File: config.mk
export PLATFORM = asap7
export DESIGN_NAME = fpu_div_iter_flat
export DESIGN_NICKNAME = d
export VERILOG_FILES = /design/src/rtl/fpu_pkg.sv /design/src/rtl/fpu_div_iter_if.sv /design/src/rtl/fpu_div_iter.sv /design/src/flat_wrapper.sv
export SDC_FILE = /design/constraint.sdc
export NUM_CORES = 1
export LEC_CHECK = 0
export BUFFER_PORTS_ARGS = -buffer_cell BUFx2_ASAP7_75t_R
export CORE_MARGIN = 1
export CORE_UTILIZATION = 50
export CORNER = WC
export CTS_CLUSTER_DIAMETER = 30
export DETAILED_ROUTE_END_ITERATION = 10
export MAX_ROUTING_LAYER = M5
export PLACE_DENSITY = 0.72
export SYNTH_ARGS = -nofsm -noshare
export SYNTH_HDL_FRONTEND = slang
export SYNTH_SLANG_ARGS = --single-unit
export TNS_END_PERCENT = 20
File: constraint.sdc
# times in ps, capacitances in fF
create_clock -name clk -period 670 [get_ports clk]
set_clock_uncertainty 10 [all_clocks]
set_input_delay 0 -clock clk [delete_from_list [all_inputs] [get_ports clk]]
set_output_delay 0 -clock clk [all_outputs]
set_load 2 [all_outputs]
File: src/rtl/fpu_pkg.sv
// Shared FPU operand, classification and unrounded-result types.
package fpu_pkg;

    typedef struct packed {
        logic        sign;
        logic [7:0]  exponent;
        logic [22:0] mantissa;
    } fpu_float_fields_t;

    typedef struct packed {
        logic norm;
        logic zero;
        logic nan;
        logic inf;
    } fpu_float_conditions_t;

    typedef enum logic [2:0] {
        RNE = 3'd0,
        RTZ = 3'd1,
        RDN = 3'd2,
        RUP = 3'd3,
        RMM = 3'd4
    } fpu_round_mode_t;

    typedef struct packed {
        logic            sign;
        logic [23:0]     mantissa;
        logic [7:0]      exponent;
        logic [2:0]      guard;
        logic            nan;
        logic            inf;
        logic            zero;
        fpu_round_mode_t mode;
    } fpu_result_t;

endpackage

File: src/rtl/fpu_div_iter_if.sv
// Operand/result handshake bundle for the iterative divider.
// Valid/ready: a transfer happens on a rising edge where valid && ready; the
// sender keeps its payload stable while valid is high and ready is low.
interface fpu_div_iter_if;
    logic                           in_valid;
    logic                           in_ready;
    fpu_pkg::fpu_float_fields_t     a;
    fpu_pkg::fpu_float_fields_t     b;
    fpu_pkg::fpu_float_conditions_t conditions_A;
    fpu_pkg::fpu_float_conditions_t conditions_B;
    fpu_pkg::fpu_round_mode_t       mode;
    logic                           out_valid;
    logic                           out_ready;
    fpu_pkg::fpu_result_t           result;

    modport slave (
        input  in_valid, a, b, conditions_A, conditions_B, mode, out_ready,
        output in_ready, out_valid, result
    );

    modport master (
        output in_valid, a, b, conditions_A, conditions_B, mode, out_ready,
        input  in_ready, out_valid, result
    );
endinterface

File: src/rtl/fpu_div_iter.sv
// Iterative single-precision divider: radix-2 restoring loop, one quotient bit
// per cycle, producing the unrounded result for the shared rounding stage.
module fpu_div_iter
    import fpu_pkg::*;
(
    input  logic          clk,
    input  logic          rst_n,
    fpu_div_iter_if.slave bus,
    output logic [1:0]    dbg_state
);

    typedef enum logic [1:0] {
        IDLE   = 2'd0,
        DIVIDE = 2'd1,
        NORM   = 2'd2,
        DONE   = 2'd3
    } state_t;

    state_t            state;
    logic [4:0]        cnt;
    logic [24:0]       rem;
    logic [23:0]       div_r;
    logic [26:0]       q;
    logic signed [9:0] exp_r;
    logic              sign_r;
    fpu_round_mode_t   mode_r;
    fpu_result_t       res_r;
    logic              out_valid_r;

    // Denormals carry no norm/nan/inf flag and are folded into zero.
    logic a_zero, b_zero, sp_nan, sp_inf, sp_zero, special;
    assign a_zero  = ~(bus.conditions_A.norm | bus.conditions_A.nan | bus.conditions_A.inf);
    assign b_zero  = ~(bus.conditions_B.norm | bus.conditions_B.nan | bus.conditions_B.inf);
    assign sp_nan  = bus.conditions_A.nan | bus.conditions_B.nan |
                     (a_zero & b_zero) | (bus.conditions_A.inf & bus.conditions_B.inf);
    assign sp_inf  = ~sp_nan & (bus.conditions_A.inf | b_zero);
    assign sp_zero = ~sp_nan & (a_zero | bus.conditions_B.inf);
    assign special = sp_nan | sp_inf | sp_zero;

    logic signed [9:0] exp_calc;
    assign exp_calc = $signed({2'b00, bus.a.exponent}) - $signed({2'b00, bus.b.exponent}) + 10'sd127;

    logic        rem_ge;
    logic [24:0] rem_next;
    assign rem_ge   = (rem >= {1'b0, div_r});
    assign rem_next = rem_ge ? (rem - {1'b0, div_r}) : rem;

    // Quotient sits in (0.5, 2); a clear integer bit costs one exponent step.
    logic              sticky;
    logic signed [9:0] exp_norm;
    logic [23:0]       mant_norm;
    logic [2:0]        guard_norm;
    assign sticky     = (rem != 25'd0);
    assign exp_norm   = q[26] ? exp_r : (exp_r - 10'sd1);
    assign mant_norm  = q[26] ? q[26:3] : q[25:2];
    assign guard_norm = q[26] ? {q[2], q[1], q[0] | sticky} : {q[1], q[0], sticky};

    fpu_result_t norm_res, special_res;
    always_comb begin
        norm_res      = '0;
        norm_res.sign = sign_r;
        norm_res.mode = mode_r;
        if (exp_norm >= 10'sd255) begin
            norm_res.inf = 1'b1;
        end else if (exp_norm <= 10'sd0) begin
            norm_res.zero = 1'b1;
        end else begin
            norm_res.mantissa = mant_norm;
            norm_res.exponent = exp_norm[7:0];
            norm_res.guard    = guard_norm;
        end
    end

    always_comb begin
        special_res      = '0;
        special_res.sign = bus.a.sign ^ bus.b.sign;
        special_res.mode = bus.mode;
        special_res.nan  = sp_nan;
        special_res.inf  = sp_inf;
        special_res.zero = sp_zero;
    end

    always_ff @(posedge clk or negedge rst_n) begin
        if (!rst_n) begin
            state       <= IDLE;
            cnt         <= '0;
            rem         <= '0;
            div_r       <= '0;
            q           <= '0;
            exp_r       <= '0;
            sign_r      <= 1'b0;
            mode_r      <= RNE;
            res_r       <= '0;
            out_valid_r <= 1'b0;
        end else begin
            case (state)
                IDLE: begin
                    if (bus.in_valid) begin
                        sign_r <= bus.a.sign ^ bus.b.sign;
                        mode_r <= bus.mode;
                        if (special) begin
                            res_r       <= special_res;
                            out_valid_r <= 1'b1;
                            state       <= DONE;
                        end else begin
                            rem   <= {2'b01, bus.a.mantissa};
                            div_r <= {1'b1, bus.b.mantissa};
                            q     <= '0;
                            cnt   <= '0;
                            exp_r <= exp_calc;
                            state <= DIVIDE;
                        end
                    end
                end
                DIVIDE: begin
                    q   <= {q[25:0], rem_ge};
                    rem <= {rem_next[23:0], 1'b0};
                    cnt <= cnt + 5'd1;
                    if (cnt == 5'd26) state <= NORM;
                end
                NORM: begin
                    res_r       <= norm_res;
                    out_valid_r <= 1'b1;
                    state       <= DONE;
                end
                DONE: begin
                    if (bus.out_ready) begin
                        out_valid_r <= 1'b0;
                        state       <= IDLE;
                    end
                end
                default: state <= IDLE;
            endcase
        end
    end

    assign bus.in_ready  = (state == IDLE);
    assign bus.out_valid = out_valid_r;
    assign bus.result    = res_r;
    assign dbg_state     = state;

endmodule

File: src/flat_wrapper.sv
// flat-port wrapper written by rule: the top's interface ports become plain ports
module fpu_div_iter_flat import fpu_pkg::*;
  (clk, rst_n, dbg_state, bus_in_valid, bus_a, bus_b, bus_conditions_A, bus_conditions_B, bus_mode, bus_out_ready, bus_in_ready, bus_out_valid, bus_result);
  fpu_div_iter_if bus_i ();
  input  logic clk;
  input  logic rst_n;
  output logic [1:0] dbg_state;
  input wire logic [$bits(bus_i.in_valid)-1:0] bus_in_valid;
  input wire logic [$bits(bus_i.a)-1:0] bus_a;
  input wire logic [$bits(bus_i.b)-1:0] bus_b;
  input wire logic [$bits(bus_i.conditions_A)-1:0] bus_conditions_A;
  input wire logic [$bits(bus_i.conditions_B)-1:0] bus_conditions_B;
  input wire logic [$bits(bus_i.mode)-1:0] bus_mode;
  input wire logic [$bits(bus_i.out_ready)-1:0] bus_out_ready;
  output wire logic [$bits(bus_i.in_ready)-1:0] bus_in_ready;
  output wire logic [$bits(bus_i.out_valid)-1:0] bus_out_valid;
  output wire logic [$bits(bus_i.result)-1:0] bus_result;
  assign bus_i.in_valid = bus_in_valid;
  assign bus_i.a = bus_a;
  assign bus_i.b = bus_b;
  assign bus_i.conditions_A = bus_conditions_A;
  assign bus_i.conditions_B = bus_conditions_B;
  assign bus_i.mode = bus_mode;
  assign bus_i.out_ready = bus_out_ready;
  assign bus_in_ready = bus_i.in_ready;
  assign bus_out_valid = bus_i.out_valid;
  assign bus_result = bus_i.result;
  fpu_div_iter u_core (.clk(clk), .rst_n(rst_n), .bus(bus_i), .dbg_state(dbg_state));
endmodule
File: asap7_excerpts/config.mk
# Excerpt of asap7/config.mk
# A value set with ?= is a default, which the design's own settings replace.
export DONT_USE_CELLS          = *x1p*_ASAP7* *xp*_ASAP7*
export DONT_USE_CELLS          += SDF* ICG*
export MIN_ROUTING_LAYER       ?= M2
export MIN_CLK_ROUTING_LAYER   ?= M4
export MAX_ROUTING_LAYER       ?= M7
File: asap7_excerpts/tech.lef
# Excerpt of asap7/lef/asap7_tech_1x_201209.lef
LAYER M2
  TYPE ROUTING ;
  DIRECTION HORIZONTAL ;
  WIDTH 0.018 ;
  PITCH 0.045 0.036 ;
END M2
LAYER M3
  TYPE ROUTING ;
  DIRECTION VERTICAL ;
  PITCH 0.036 ;
  WIDTH 0.018 ;
END M3
LAYER M4
  TYPE ROUTING ;
  DIRECTION HORIZONTAL ;
  PITCH 0.048 ;
  WIDTH 0.024 ;
END M4
LAYER M5
  TYPE ROUTING ;
  DIRECTION VERTICAL ;
  PITCH 0.048 ;
  WIDTH 0.024 ;
END M5
LAYER M6
  TYPE ROUTING ;
  DIRECTION HORIZONTAL ;
  PITCH 0.064 ;
  WIDTH 0.032 ;
END M6
LAYER M7
  TYPE ROUTING ;
  DIRECTION VERTICAL ;
  PITCH 0.064 ;
  WIDTH 0.032 ;
  TYPE ROUTING ;
  DIRECTION VERTICAL ;
END M7
# Excerpt of asap7/lef/asap7sc7p5t_28_R_1x_220121a.lef
SITE asap7sc7p5t
  CLASS CORE ;
  SIZE 0.054 BY 0.270 ;
END asap7sc7p5t
File: asap7_excerpts/setRC.tcl
# Excerpt of asap7/setRC.tcl
# Resistance in kohm and capacitance in fF, per um of wire. Final timing uses extracted values instead.
set_layer_rc -layer M2 -resistance 4.62311E-02 -capacitance 1.84542E-01
set_layer_rc -layer M3 -resistance 3.63251E-02 -capacitance 1.53955E-01
set_layer_rc -layer M4 -resistance 2.03083E-02 -capacitance 1.89434E-01
set_layer_rc -layer M5 -resistance 1.93005E-02 -capacitance 1.71593E-01
set_layer_rc -layer M6 -resistance 1.18619E-02 -capacitance 1.76146E-01
set_layer_rc -layer M7 -resistance 1.25311E-02 -capacitance 1.47030E-01
set_wire_rc -signal -resistance 3.23151E-02 -capacitance 1.73323E-01
set_wire_rc -clock -resistance 5.13971E-02 -capacitance 1.44549E-01
File: asap7_excerpts/cells.lib
/* Excerpt of the cell library that the flow read, with its values unchanged. It holds, for a
   selection of cell families, the type with the most instances after synthesis of the first run. It
   also covers part of the worst setup path after synthesis of the first run. Delay tables are given
   for some arcs of that path, cut to the rows and columns near its slews and loads. Of an arc's
   conditions, only those that set its delay on the path are kept. All files have the units and
   conditions of the first. Everything else is left out. */
/* asap7/lib/NLDM/asap7sc7p5t_AO_RVT_SS_nldm_211120.lib.gz */
library (asap7sc7p5t_AO_RVT_SS_nldm_211120) {
  delay_model : table_lookup;
  capacitive_load_unit (1,ff);
  leakage_power_unit : "1pW";
  time_unit : "1ps";
  voltage_unit : "1V";
  input_threshold_pct_fall : 50;
  input_threshold_pct_rise : 50;
  nom_temperature : 100;
  nom_voltage : 0.63;
  output_threshold_pct_fall : 50;
  output_threshold_pct_rise : 50;
  slew_lower_threshold_pct_fall : 10;
  slew_lower_threshold_pct_rise : 10;
  slew_upper_threshold_pct_fall : 90;
  slew_upper_threshold_pct_rise : 90;
  operating_conditions (PVT_0P63V_100C) {
    process : 1;
    temperature : 100;
    voltage : 0.63;
  }
  lu_table_template (delay_template_7x7_x1) {
    variable_1 : input_net_transition;
    variable_2 : total_output_net_capacitance;
  }
  cell (AO21x1_ASAP7_75t_R) {
    area : 0.08748;
    pin (Y) {
      direction : output;
      function : "(A1 * A2) + (B)";
      timing () {
        related_pin : "A2";
        timing_sense : positive_unate;
        timing_type : combinational;
        cell_rise (delay_template_7x7_x1) {
          index_1 ("20, 40");
          index_2 ("0.72, 1.44");
          values ( \
            "29.2245, 34.4322", \
            "34.8006, 40.0565" \
          );
        }
      }
    }
    pin (A1) {
      direction : input;
      capacitance : 0.514506;
      rise_capacitance : 0.514506;
      fall_capacitance : 0.50706;
    }
    pin (A2) {
      direction : input;
      capacitance : 0.528252;
      rise_capacitance : 0.528014;
      fall_capacitance : 0.528252;
    }
    pin (B) {
      direction : input;
      capacitance : 0.529141;
      rise_capacitance : 0.525341;
      fall_capacitance : 0.529141;
    }
  }
}
/* asap7/lib/NLDM/asap7sc7p5t_INVBUF_RVT_SS_nldm_220122.lib.gz */
library (asap7sc7p5t_INVBUF_RVT_SS_nldm_211120) {
  lu_table_template (delay_template_7x7_x1) {
    variable_1 : input_net_transition;
    variable_2 : total_output_net_capacitance;
  }
  cell (INVx1_ASAP7_75t_R) {
    area : 0.04374;
    leakage_power () {
      value : 707.158;
    }
    pin (Y) {
      direction : output;
      function : "!A";
      timing () {
        related_pin : "A";
        timing_sense : negative_unate;
        timing_type : combinational;
        cell_rise (delay_template_7x7_x1) {
          index_1 ("20, 40, 80");
          index_2 ("0.72, 1.44, 2.88, 5.76");
          values ( \
            "15.21, 20.0288, 29.3156, 47.7034", \
            "20.1677, 26.8262, 36.9058, 55.3468", \
            "26.7299, 36.0015, 49.924, 70.5385" \
          );
        }
      }
    }
    pin (A) {
      direction : input;
      capacitance : 0.578766;
      rise_capacitance : 0.578766;
      fall_capacitance : 0.578112;
    }
  }
}
/* asap7/lib/NLDM/asap7sc7p5t_OA_RVT_SS_nldm_211120.lib.gz */
library (asap7sc7p5t_OA_RVT_SS_nldm_211120) {
  lu_table_template (delay_template_7x7_x1) {
    variable_1 : input_net_transition;
    variable_2 : total_output_net_capacitance;
  }
  cell (OA211x2_ASAP7_75t_R) {
    area : 0.11664;
    pin (Y) {
      direction : output;
      function : "(A1 * B * C) + (A2 * B * C)";
      timing () {
        related_pin : "A1";
        timing_sense : positive_unate;
        timing_type : combinational;
        cell_rise (delay_template_7x7_x1) {
          index_1 ("20, 40");
          index_2 ("1.44, 2.88, 5.76, 11.52");
          values ( \
            "42.1827, 48.7102, 59.6258, 79.1572", \
            "48.538, 54.9962, 65.9056, 85.4219" \
          );
        }
      }
    }
    pin (A1) {
      direction : input;
      capacitance : 0.452518;
      rise_capacitance : 0.450054;
      fall_capacitance : 0.452518;
    }
    pin (A2) {
      direction : input;
      capacitance : 0.481403;
      rise_capacitance : 0.481403;
      fall_capacitance : 0.480953;
    }
    pin (B) {
      direction : input;
      capacitance : 0.364942;
      rise_capacitance : 0.364942;
      fall_capacitance : 0.359935;
    }
    pin (C) {
      direction : input;
      capacitance : 0.375156;
      rise_capacitance : 0.375156;
      fall_capacitance : 0.368269;
    }
  }
}
/* asap7/lib/NLDM/asap7sc7p5t_SEQ_RVT_SS_nldm_220123.lib */
library (asap7sc7p5t_SEQ_RVT_SS_nldm_220123) {
  lu_table_template (delay_template_7x7) {
    variable_1 : input_net_transition;
    variable_2 : total_output_net_capacitance;
  }
  cell (DFFASRHQNx1_ASAP7_75t_R) {
    area : 0.37908;
    leakage_power () {
      value : 4004.39;
    }
    pin (QN) {
      direction : output;
      function : "IQN";
      timing () {
        related_pin : "CLK";
        timing_sense : non_unate;
        timing_type : rising_edge;
        cell_fall (delay_template_7x7) {
          index_1 ("5, 10, 20");
          index_2 ("0.72, 1.44");
          values ( \
            "80.3453, 89.6984", \
            "82.1774, 91.5516", \
            "85.879, 95.2297" \
          );
        }
      }
    }
    pin (CLK) {
      direction : input;
      capacitance : 0.433982;
      rise_capacitance : 0.433982;
      fall_capacitance : 0.433396;
    }
    pin (D) {
      direction : input;
      capacitance : 0.527811;
      rise_capacitance : 0.527811;
      fall_capacitance : 0.521693;
    }
    pin (RESETN) {
      direction : input;
      capacitance : 0.704025;
      rise_capacitance : 0.704025;
      fall_capacitance : 0.701066;
    }
    pin (SETN) {
      direction : input;
      capacitance : 1.02641;
      rise_capacitance : 1.02641;
      fall_capacitance : 1.0259;
    }
    ff (IQN,IQNN) {
      clear : "!SETN";
      clocked_on : "CLK";
      next_state : "!D";
      preset : "!RESETN";
    }
  }
}
/* asap7/lib/NLDM/asap7sc7p5t_SIMPLE_RVT_SS_nldm_211120.lib.gz */
library (asap7sc7p5t_SIMPLE_RVT_SS_nldm_211120) {
  lu_table_template (delay_template_7x7_x1) {
    variable_1 : input_net_transition;
    variable_2 : total_output_net_capacitance;
  }
  cell (FAx1_ASAP7_75t_R) {
    area : 0.20412;
    pin (CON) {
      direction : output;
      function : "(!A * !B) + (!A * !CI) + (!B * !CI)";
      timing () {
        related_pin : "CI";
        timing_sense : negative_unate;
        timing_type : combinational;
        when : "(A * !B)";
        cell_fall (delay_template_7x7_x1) {
          index_1 ("10, 20");
          index_2 ("0.72, 1.44, 2.88");
          values ( \
            "21.6189, 28.1491, 41.0496", \
            "24.8813, 31.3667, 44.2687" \
          );
        }
      }
    }
    pin (SN) {
      direction : output;
      function : "(A * B * !CI) + (A * !B * CI) + (!A * B * CI) + (!A * !B * !CI)";
    }
    pin (A) {
      direction : input;
      capacitance : 1.68142;
      rise_capacitance : 1.68142;
      fall_capacitance : 1.67812;
    }
    pin (B) {
      direction : input;
      capacitance : 1.83977;
      rise_capacitance : 1.83875;
      fall_capacitance : 1.83977;
    }
    pin (CI) {
      direction : input;
      capacitance : 1.3961;
      rise_capacitance : 1.3915;
      fall_capacitance : 1.3961;
    }
  }
  cell (NAND2x1_ASAP7_75t_R) {
    area : 0.08748;
    leakage_power () {
      value : 1019.9;
    }
    pin (Y) {
      direction : output;
      function : "(!A) + (!B)";
      timing () {
        related_pin : "A";
        timing_sense : negative_unate;
        timing_type : combinational;
        cell_rise (delay_template_7x7_x1) {
          index_1 ("20, 40, 80");
          index_2 ("0.72, 1.44");
          values ( \
            "20.3222, 25.1208", \
            "27.0473, 32.5429", \
            "36.5192, 44.0199" \
          );
        }
      }
    }
    pin (A) {
      direction : input;
      capacitance : 0.924899;
      rise_capacitance : 0.924899;
      fall_capacitance : 0.89242;
    }
    pin (B) {
      direction : input;
      capacitance : 0.924444;
      rise_capacitance : 0.924352;
      fall_capacitance : 0.924444;
    }
  }
}
# After elaboration in Yosys (flattened, before gate mapping)
# Index checks and enable logic that the tools add are counted.
[totals]
ff_bits = 140
[classes]
n_reduce_logical = 11
order_cmp = 3
eq_ne = 9
n_bitwise = 21
muxes = 30
n_addsub = 5
[ops]
columns = ["op", "n"]
rows = [
  ["two-way mux 42 bit", 2],
  ["one-hot mux 42 bit (2 select lines)", 1],
  ["two-way mux 35 bit", 2],
  ["two-way mux 27 bit", 2],
  ["one-hot mux 27 bit (2 select lines)", 1],
  ["two-way mux 25 bit", 2],
  ["one-hot mux 25 bit (2 select lines)", 1],
  ["two-way mux 24 bit", 2],
  ["greater-or-equal comparator 25 x 24 -> 1 bit", 1],
  ["nonzero test 25 bit", 1],
  ["subtractor 24 bit", 1],
  ["OR 1 bit", 12],
  ["AND reduction 3 bit", 4],
  ["adder 10 x 8 -> 10 bit (second input constant)", 1],
  ["greater-or-equal comparator 10 x 9 -> 1 bit (second input constant)", 1],
  ["<= comparator 10 x 1 -> 1 bit (second input constant)", 1],
  ["two-way mux 10 bit", 1],
  ["two-way mux 5 bit", 2],
  ["one-hot mux 5 bit (2 select lines)", 1],
  ["subtractor 10 x 2 -> 10 bit (second input constant)", 1],
  ["subtractor 8 x 8 -> 9 bit", 1],
  ["two-way mux 2 bit", 4],
  ["one-hot mux 2 bit (4 select lines)", 1],
  ["two-way mux 1 bit", 6],
  ["16 further kinds", 27],
]

# Logic depth before layout (Yosys ltp)
# Gate-level depths: netlist of the first run.
[depth]
depth_word = 13
mapped_depth = 12
ltp_nobuf = 12

# Worst setup path before layout of the first run
# Ideal clock, no wire load.
[synth_timing]
path_kind = "register to register"
from = "reg u_core.div_r[0]"
to = "reg u_core.rem[21]"
synth_period_minus_slack_ps = 572.1
setup_time_ps = 34.9
arrival_time_ps = 527.2
n_path_buf = 0
t_required_ps = 625.1
path_stages_with_launch = 13
slack_ps = 97.9
path_cell_list = "DFFASRHQNx1 INVx1 AND2x2 FAx1 AO21x1 AO221x1 NAND2x1 OA211x2 OA211x2 OA21x2 OA21x2 XNOR2x1 AO21x1"
[synth_via]
elab_chain_len = 3
word_cells_on_any_way = 4
[synth_rtl]
columns = ["item", "line", "text"]
rows = [
  ["start: declaration", "fpu_div_iter.sv:22", "logic [23:0] div_r;"],
  ["start signal: assignment", "fpu_div_iter.sv:107", "div_r <= {1'b1, bus.b.mantissa};"],
  ["subtractor 24 bit or greater-or-equal comparator 25 x 24 -> 1 bit (tied branches)", "fpu_div_iter.sv:46, fpu_div_iter.sv:45", ""],
  ["two-way mux 24 bit *", "fpu_div_iter.sv:46", "assign rem_next = rem_ge ? (rem - {1'b0, div_r}) : rem;"],
  ["one-hot mux 25 bit (2 select lines) *", "fpu_div_iter.sv:96", "case (state)"],
  ["end signal: assignment", "fpu_div_iter.sv:106", "rem <= {2'b01, bus.a.mantissa};"],
  ["end signal: assignment", "fpu_div_iter.sv:117", "rem <= {rem_next[23:0], 1'b0};"],
  ["end: declaration", "fpu_div_iter.sv:21", "logic [24:0] rem;"],
]
# Every way passes the cells marked *; elsewhere a longest branch is shown, timed or not.
# A chain may end at the register's enable or synchronous reset.

# Final worst setup path of the first run
[layout_timing]
from = "reg u_core.rem[6]"
to = "reg u_core.rem[20]"
[layout_via]
elab_chain_len = 3
word_cells_on_any_way = 4
[layout_rtl]
columns = ["item", "line"]
rows = [
  ["subtractor 24 bit or greater-or-equal comparator 25 x 24 -> 1 bit (tied branches)", "fpu_div_iter.sv:46, fpu_div_iter.sv:45"],
  ["two-way mux 24 bit *", "fpu_div_iter.sv:46"],
  ["one-hot mux 25 bit (2 select lines) *", "fpu_div_iter.sv:96"],
]
# Marks and branches as above.

# The excerpt's cells in the synthesized netlist of the first run
[synth_cell_usage]
columns = ["lib_cell", "n", "total_area_um2"]
rows = [
  ["DFFASRHQNx1", 140, 53.071],
  ["INVx1", 107, 4.680],
  ["NAND2x1", 73, 6.386],
  ["AO21x1", 49, 4.287],
  ["OA211x2", 41, 4.782],
  ["FAx1", 2, 0.408],
  ["types not in the excerpt (38)", 546, 62.286],
  ["total", 958, 135.900],
]

# Worst setup path after synthesis of the first run, arc by arc
# Ideal clock, no wire load.
[synth_launch]
path_kind = "register to register"
launch_clk_at_ps = 0.0
[synth_path_arcs]
columns = ["lib_cell", "arc", "edge_in_out", "input_transition_ps", "output_load_fF", "cell_delay_ps", "t_out_ps"]
rows = [
  ["DFFASRHQNx1", "CLK to QN", "rise to fall", 0.0, 1.08, 83.2, 83.2],
  ["INVx1", "A to Y", "fall to rise", 40.0, 1.50, 27.2, 110.4],
  ["AND2x2", "B to Y", "rise to rise", 32.1, 1.39, 36.5, 146.9],
  ["FAx1", "CI to CON", "rise to fall", 18.8, 1.42, 30.8, 177.7],
  ["AO21x1", "B to Y", "fall to fall", 56.6, 0.85, 43.3, 221.0],
  ["AO221x1", "B1 to Y", "fall to fall", 18.3, 1.36, 49.2, 270.3],
  ["NAND2x1", "A to Y", "fall to rise", 26.1, 1.31, 26.5, 296.7],
  ["OA211x2", "A1 to Y", "rise to rise", 31.6, 3.35, 54.1, 350.9],
  ["OA211x2", "A1 to Y", "rise to rise", 35.7, 1.67, 48.2, 399.1],
  ["OA21x2", "A1 to Y", "rise to rise", 24.2, 0.51, 32.8, 431.9],
  ["OA21x2", "A1 to Y", "rise to rise", 13.5, 1.40, 32.7, 464.7],
  ["XNOR2x1", "B to Y", "rise to rise", 19.0, 0.53, 30.6, 495.2],
  ["AO21x1", "A2 to Y", "rise to rise", 34.9, 0.53, 32.0, 527.2],
]
[synth_capture]
arrival_time_ps = 527.2
t_required_ps = 625.1
slack_ps = 97.9

==> flow_summary.json, run 1 <==
{
  "status": "finished, final reports clean",
  "peakVddDrop_mv": 3.22,
  "finalWirelength_mm": 2.96,
  "cts_buffer_depth": 2,
  "htree_levels": 4,
  "cp-endpoint": "u_core.rem[20]",
  "fillCellCount": 1370,
  "final_area_sq_um": 179,
  "ys.flop_type": "DFFASRHQNx1",
  "netlist.area_leader.share_pct": 39.1,
  "row_count": 60,
  "yosysTopAreaCell": "DFFASRHQNx1",
  "first_pass_iters": 4,
  "ys_types": 44,
  "timing.rr.end": "u_core.rem[20]",
  "slew_headroom_pct": 20.2,
  "fmax_mhz": 1520,
  "grt_max_degree": 74,
  "seq_area_frac_synth_pct": 39.1,
  "drive_gt1_share_pct": 48.1,
  "die_height_um": 18.5,
  "wl_per_cell_um": 1.83,
  "coreArea_sq_um": 266,
  "routed-via-count": 10856,
  "tns_ps": 0,
  "p_leak_nw": 1950,
  "powerDensity_mw_per_mm2": 6590,
  "reg2regPathDepth": 11,
  "die_w_um": 18.5,
  "syn_area_per_cell_sq_um": 0.142,
  "min_period_ps": 656,
  "worstHoldPathCells": 5,
  "grt_first_pass_wirelength_mm": 4.87,
  "ys_async_sr_fraction_pct": 100,
  "finalCritPeriodShare_pct": 97.9,
  "final-setup-viol-count": 0,
  "yosysMostFrequentCell": "DFFASRHQNx1",
  "worstMarginPinSlew_ps": 255,
  "hold_viol": 0,
  "path_class": "flop to flop",
  "setup.worst_path.start_class": "flop",
  "drcViolationCount": 0,
  "die_area_sq_um": 342,
  "overflow": 0,
  "dpl.hpwl_mm": 1.95,
  "finalWeightedCongestion": 0.626,
  "min-delay-path-class": "input port to flop",
  "viasPerCell": 6.73,
  "grt_use_total_pct": 13.9,
  "clk_pin_slew_ps": 28,
  "antenna_cells": 0,
  "cts_inserted_buffers": 17,
  "cp-end-kind": "flop",
  "synthTopCellsByArea": "DFFASRHQNx1 (39%), XNOR2x2 (7.1%), NAND2x1 (4.7%)",
  "worstPathMaxFanout": 14,
  "synthTopCellsByCount": "DFFASRHQNx1 (140), INVx1 (107), NAND2x1 (73)",
  "maxCapViolCount": 0,
  "power_mw": 1.18,
  "placed_area_sq_um": 153,
  "grt_pass1_vias": 10316,
  "r2r-start": "u_core.rem[6]",
  "clk_latency_ps": 126,
  "cts_root_buf": "BUFx4",
  "fin_util_pct": 67.2,
  "fin_nets": 1562,
  "start_util_pct": 51.1,
  "cp.arrival_ps": 761,
  "ys_warn_count": 1,
  "rsz0062_at_grt": "false",
  "cp.required_ps": 775,
  "port_buffers": 122,
  "cts_tree": "done",
  "ant_nets": 0,
  "rrSetupSlack_ps": 14,
  "synthCells": 958,
  "initialDrtViolationCount": 286,
  "cts.sinks": 140,
  "critPathLaunch": "u_core.rem[6]",
  "ioPinCount": 125,
  "area_delta_synth_final_pct": 31.6,
  "drv_slew": 0,
  "netlist_area_sq_um": 136,
  "postCtsSetupBuffers": 0,
  "hold_start": "bus_a[28]",
  "ys_ff_latch": 140
}
-- how the worst min path moves through the flow --
stage | endpoint | slack, ps
final | u_core.exp_r[5] | 4
after global routing | u_core.exp_r[5] | 0.7
after CTS | u_core.rem[12] | 0.3
after detailed placement | u_core.div_r[9] | 17
after global placement | u_core.div_r[9] | 19
after floorplan | u_core.bus.out_valid | -38
-- sequential cells by signal (all words and copies together) (netlist names) --
name / count
u_core.sign_r: 1
u_core.bus.out_valid: 1
u_core.bus.result: 42
u_core.mode_r: 3
u_core.cnt: 5
u_core.dbg_state: 2
u_core.q: 27
u_core.rem: 25
u_core.exp_r: 10
u_core.div_r: 24
-- kinds of logic after synthesis --
group | Yosys count | share of synthesized area (%)
other cells | 1 | 0.0322
buf+inv | 162 | 6.50
xor+xnor | 86 | 10.3
flops | 140 | 39.1
fa+ha+maj | 17 | 1.75
simple gates | 270 | 18.3
compound gates | 282 | 24.1
-- placed cells by master (no fill, tap or decap), drive strengths merged --
cell	instances
BUF	433
DFFASRHQN	140
TIEHI	140
INV	120
NAND2	73
XNOR2	73
AND2	56
OA21	52
AO21	50
OR3	45
OA211	41
OAI21	37
AOI21	37
AND3	34
OAI22	33
OR2	20
MAJ	15
AO22	14
NOR2	13
AND4	13
XOR2	13
CKINVDC	6
NAND3	5
AND5	4
AO32	4
AO221	4
OA31	3
NOR3	3
OR4	3
AOI221	2
FA	2
OA222	1
OR5	1
OA22	1
AO31	1
AOI22	1
AOI211	1
-- cell type report --
type                            instances  area (sq um)  area share, %
Multi-Input combinational cell        655          73.9           41.4
Sequential cell                       140          53.1           29.7
Timing Repair Buffer                  415          30.7           17.1
Tie cell                              140          6.12           3.42
Inverter                              112          4.97           2.78
Clock buffer                           18          3.57           2.00
Tap cell                              120          3.50           1.96
Clock inverter                         14          2.95           1.65
-- metrics by stage --
stage               hold slack, ps  cells  setup WS, ps
floorplan                    -38.2   1097          97.9
global placement              18.8   1320          62.5
detailed placement            17.3   1320          52.8
CTS                          0.309   1613          26.1
global route                 0.722   1614         0.495
finish                        4.03   1614          13.8
-- worst max-delay path, cell delays in order, from the launching register on --
cell and delay [ps]:
DFFASRHQNx1 120, XNOR2x1 56, AND4x1 54, OA31x2 49, OAI21x1 26, AO21x2 58, NAND3x2 44, AND2x4 59
AND3x1 48, XNOR2x2 54, AO21x1 31, BUFx2 30
-- routing by layer --
layer	global-route usage, %	wire length [um]
M3	23.6	1570
M4	2.35	274
M2	23.5	1040
M6	-	0
M5	2.09	66
M7	-	0
-- timing repair --
action                                  CTS  global route
endpoints found under the setup margin    0             0
endpoints found under the hold margin   174             1
hold buffers                            261             1
-- where the power goes --
part	internal [mW]	leakage [nW]	total, mW	switching [mW]
clock network	0.100	104	0.197	0.0961
logic	0.363	1540	0.680	0.315
registers	0.239	313	0.302	0.0631
(Power assumes the default switching activity.)
==> run 2, diff against run 1 <==
Settings changed: BUFFER_PORTS_ARGS -buffer_cell BUFx2_ASAP7_75t_R to not set, DONT_BUFFER_PORTS set to 1, PLACE_DENSITY 0.72 to 0.73.
==> run 2 against run 1 <==
  * Routed wire length up 4.8%
  * Critical path depth unchanged
  * Clock power about the same
  * First-iteration DRC count up 17%
  * Flip-flop and latch count unchanged
  * Largest power group unchanged
  * Total power up 4.1%
  * Combinational power up 6.8%
  * Sequential share of layout area up 0.32 points
  * Register-to-register slack about the same
  * Maximum frequency down 0.19%
  * Utilization down 0.71 points
==> flow_summary.json, run 2 (synthesis results as in run 1) <==
{
  "wl_per_cell_um": 1.96,
  "overflow": 0,
  "p_leak_nw": 1950,
  "viasPerCell": 6.88,
  "start_util_pct": 51.1,
  "cp_cell_sequence": "XNOR2x1 > AND4x1 > OA31x2 > OAI21x1 > AO21x2 > NAND3x2 > AND2x4 > OA21x2 > XNOR2x1 > AO21x1 > BUFx2",
  "fin_util_pct": 66.5,
  "coreArea_sq_um": 266,
  "ant_nets": 0,
  "htree_levels": 4,
  "die_area_sq_um": 342,
  "dpl.hpwl_mm": 1.88,
  "cpPeakStageDelay_ps": 120,
  "ioPinCount": 125,
  "rrSetupSlack_ps": 13,
  "cp_slowest_cell": "DFFASRHQNx1",
  "grt_pass1_vias": 9719,
  "fin_nets": 1529,
  "status": "finished, final reports clean",
  "final_common_cell": "BUFx2",
  "grt_use_total_pct": 13.5,
  "row_count": 60,
  "die_height_um": 18.5,
  "holdWs_ps": 2.51,
  "finalWeightedCongestion": 0.593,
  "drcViolationCount": 0,
  "first_pass_iters": 4,
  "port_buffers": 0,
  "rsz0062_at_grt": "true",
  "grt_first_pass_wirelength_mm": 4.69,
  "path_class": "flop to flop",
  "final_area_sq_um": 177,
  "min-delay-path-class": "input port to flop",
  "mostFrequentLayoutCells": "BUFx2 (372), DFFASRHQNx1 (140), TIEHIx1 (140)",
  "largest_reg_flops": 42,
  "grt_max_degree": 141,
  "timing.rr.end": "u_core.rem[21]",
  "min_period_ps": 657,
  "worstPathMaxFanout": 14,
  "cts_inserted_buffers": 17,
  "drive_gt1_share_pct": 46.9,
  "clk_pin_slew_ps": 25,
  "crit_path_frequent_cell": "XNOR2x1",
  "r2r-start": "u_core.rem[4]",
  "finalCritPeriodShare_pct": 98.1,
  "area_delta_synth_final_pct": 30.2,
  "peakVddDrop_mv": 2.95,
  "final-setup-viol-count": 0,
  "fillCellCount": 1208,
  "clk_latency_ps": 128,
  "cts_buffer_depth": 2,
  "hold_viol": 0,
  "tns_ps": 0,
  "worstHoldPathCells": 7,
  "drv_slew": 0,
  "fmax_mhz": 1520,
  "cts.sinks": 140,
  "powerDensity_mw_per_mm2": 6930,
  "cp.arrival_ps": 741,
  "setup.worst_path.start_class": "flop",
  "cts_tree": "done",
  "hold_start": "bus_a[1]",
  "finalWirelength_mm": 3.10,
  "ff_latch_area_sq_um": 53.1,
  "critPathLaunch": "u_core.rem[4]",
  "slew_headroom_pct": 15.1,
  "cp-end-kind": "flop",
  "initialDrtViolationCount": 336,
  "worstMarginPinSlew_ps": 272,
  "routed-via-count": 10872,
  "antenna_cells": 0,
  "reg2regPathDepth": 11,
  "placed_area_sq_um": 143,
  "multi_input_area_sq_um": 73.9,
  "cp.required_ps": 753,
  "die_w_um": 18.5,
  "cts_root_buf": "BUFx4",
  "maxCapViolCount": 0,
  "hold_path_end": "u_core.rem[1]",
  "power_mw": 1.23
}
-- run 2: area by class of cell --
cell class | instances | share of cell area (%)
sequential | 140 | 30.0
timing repair buffer | 382 | 16.4
tap | 120 | 1.98
inverter | 112 | 2.81
clock inverter | 14 | 1.56
tie | 140 | 3.46
multi-input combinational | 655 | 41.8
clock buffer | 18 | 2.02
-- run 2: timing repair --
action / 4_1_cts / 5_1_grt
setup buffers: 0 / 2
endpoints found under the setup margin: 0 / 2
endpoints found under the hold margin: 218 / 62
hold buffers: 248 / 107
-- run 2: per-stage QoR --
stage,instances,worst slack (ps)
3_3_place_gp,1190,53.9
4_1_cts,1470,15.7
5_1_grt,1581,-5.57
6_report,1581,12.6
2_1_floorplan,1097,97.9
3_5_place_dp,1190,44.4
-- run 2: layer usage --
layer	wire, um	up-vias	global-route usage, %	part of all wire, %
M1	-	4088	-	-
M2	1050	5991	23.1	34
M3	1660	699	22.3	54
M4	301	94	2.60	9.7
M5	87	0	2.45	2.8
M6	0	0	-	0
M7	0	-	-	0
-- run 2: worst max-delay path by stage --
stage / end / depth (start not counted) / slack, ps
floorplan: u_core.rem[21] / 12 / 98
finish: u_core.rem[21] / 11 / 13
global placement: u_core.rem[20] / 10 / 54
CTS: u_core.bus.result[3] / 11 / 16
detailed placement: u_core.rem[22] / 10 / 44
global route: u_core.rem[21] / 11 / -6
-- run 2: critical path: cells and delay by family, from the launching register on --
kind,cells,cell delay [ps]
AOI/OAI and AO/OA,5,207
xor gates and xnor gates,2,84
buffers and inverters,1,27
DFF,1,120
and+or+nand+nor,3,173
-- run 2: power breakdown --
group          switching (mW)  total [mW]  internal [mW]
Sequential             0.0643       0.303          0.239
Clock                  0.0970       0.198          0.101
Combinational           0.331       0.726          0.393
==> run 3, diff against run 2 <==
Settings changed: CORE_UTILIZATION 50 to 37, PLACE_DENSITY 0.73 to not set, PLACE_DENSITY_LB_ADDON set to 0.3.
==> run 3 against run 2 <==
  * Register-to-register slack better by 15 ps
  * Setup slack better by 15 ps
  * Worst hold slack better by 2.0 ps
  * Non-clock buffer count up 10
  * First-iteration DRC count down 32%
  * Via count down 2.7%
  * Utilization down 17 points
  * Die area up 31%
  * Maximum frequency up 2.3%
  * Critical endpoint unchanged
==> flow_summary.json, run 3 (synthesis results as in run 1) <==
{
  "finalCritPeriodShare_pct": 95.9,
  "critPathBufInv": 2,
  "p_leak_nw": 1960,
  "largest_reg_flops": 42,
  "finalWirelength_mm": 3.07,
  "area_delta_synth_final_pct": 30.4,
  "grt_max_degree": 141,
  "slew_headroom_pct": 20.5,
  "drcViolationCount": 0,
  "hold_buffers": 250,
  "routed-via-count": 10576,
  "drv_slew": 0,
  "die_height_um": 21.2,
  "first_pass_iters": 4,
  "rsz0062_at_grt": "false",
  "r2r-start": "u_core.div_r[0]",
  "placed_cells": 1210,
  "status": "finished, final reports clean",
  "ioPinCount": 125,
  "power_mw": 1.22,
  "ant_nets": 0,
  "cts_inserted_buffers": 17,
  "wl_per_cell_um": 1.90,
  "row_count": 70,
  "clk_latency_ps": 127,
  "overflow": 0,
  "timing.rr.end": "u_core.rem[21]",
  "powerDensity_mw_per_mm2": 6860,
  "cp-endpoint": "u_core.rem[21]",
  "final_common_cell": "BUFx2",
  "grt_pass1_vias": 9552,
  "cts.sinks": 140,
  "initialDrtViolationCount": 228,
  "final-setup-viol-count": 0,
  "path_class": "flop to flop",
  "clk_pin_slew_ps": 23,
  "start_util_pct": 37.6,
  "cp.required_ps": 753,
  "htree_levels": 4,
  "coreArea_sq_um": 361,
  "rrSetupSlack_ps": 28,
  "setup.worst_path.start_class": "flop",
  "min-delay-path-class": "input port to flop",
  "drive_gt1_share_pct": 47.2,
  "worstMarginPinSlew_ps": 254,
  "grt_use_total_pct": 10.6,
  "fmax_mhz": 1560,
  "fin_util_pct": 49.0,
  "tns_ps": 0,
  "path_depth": 13,
  "cp-end-kind": "flop",
  "dpl.hpwl_mm": 2.03,
  "grt_first_pass_wirelength_mm": 4.76,
  "die_w_um": 21.2,
  "cp.arrival_ps": 726,
  "hold_viol": 0,
  "worstPathMaxFanout": 5,
  "maxCapViolCount": 0,
  "finalWeightedCongestion": 0.594,
  "mostFrequentLayoutCells": "BUFx2 (385), DFFASRHQNx1 (140), TIEHIx1 (140)",
  "reg2regPathDepth": 13,
  "postCtsSetupBuffers": 0,
  "viasPerCell": 6.56,
  "fillCellCount": 1832,
  "cpPeakStageDelay_ps": 95,
  "crit_family": "compound AO/OA/AOI/OAI gates",
  "fin_nets": 1539,
  "cts_root_buf": "BUFx4",
  "port_buffers": 0,
  "antenna_cells": 0,
  "cts_buffer_depth": 2,
  "cp_cell_sequence": "INVx1 > AND2x2 > FAx1 > AO21x1 > AO221x1 > NAND2x1 > OA211x2 > OA211x2 > OA21x2 > OA21x2 > XNOR2x1 > AO21x1 > BUFx2",
  "fin_cells": 1611,
  "peakVddDrop_mv": 2.18,
  "critPathLaunch": "u_core.div_r[0]",
  "min_period_ps": 642,
  "die_area_sq_um": 448,
  "cp_slowest_cell": "DFFASRHQNx1",
  "cts_tree": "done"
}
[run 3: metrics by stage]
stage          cell area, sq um  setup slack (ps)  hold WS, ps
2_1_floorplan               142              97.9        -38.2
3_3_place_gp                144              65.8        -32.4
3_5_place_dp                144              58.9        -32.4
4_1_cts                     168              28.6        -84.1
5_1_grt                     177              6.96         1.39
6_report                    177              27.6         4.48
[run 3: how the worst min path moves through the flow]
stage / startpoint / to / slack [ps] / cells after the start
after floorplan: rst_n / u_core.bus.out_valid / -38 / 0
after global placement: rst_n / u_core.bus.result[33] / -32 / 0
after detailed placement: rst_n / u_core.bus.result[32] / -32 / 0
after CTS: bus_b[19] / u_core.div_r[19] / -84 / 3
after global routing: rst_n / u_core.bus.result[28] / 1 / 7
final: bus_conditions_A[0] / u_core.bus.result[9] / 4 / 5
[run 3: worst register-to-register path: stages, from the launching register on]
cell and delay [ps]:
DFFASRHQNx1 95, INVx1 29, AND2x2 38, FAx1 33
AO21x1 48, AO221x1 54, NAND2x1 32, OA211x2 61
OA211x2 54, OA21x2 34, OA21x2 34, XNOR2x1 32
AO21x1 30, BUFx2 27
[run 3: final cells by class]
cell class	count	area, sq um	share of cell area, %
multi-input cells	655	73.9	41.7
clock inverters	7	0.627	0.354
clock buffers	25	4.55	2.57
inverters	112	4.97	2.81
tie cells	140	6.12	3.46
well taps	140	4.08	2.30
flip-flops and latches	140	53.1	30.0
repair buffers	392	29.8	16.8
[run 3: power by group]
part	switching (mW)	total (mW)	internal, mW
Sequential	0.0689	0.308	0.239
Combinational	0.318	0.716	0.396
Clock	0.0790	0.191	0.112
[run 3: routing by layer]
layer | vias up | track usage, % | wire length, um
M4 | 90 | 2.24 | 200
M1 | 4109 | - | -
M6 | 0 | - | 0
M2 | 5928 | 17.9 | 1190
M5 | 0 | 2.23 | 87
M7 | - | - | 0
M3 | 449 | 17.0 | 1590
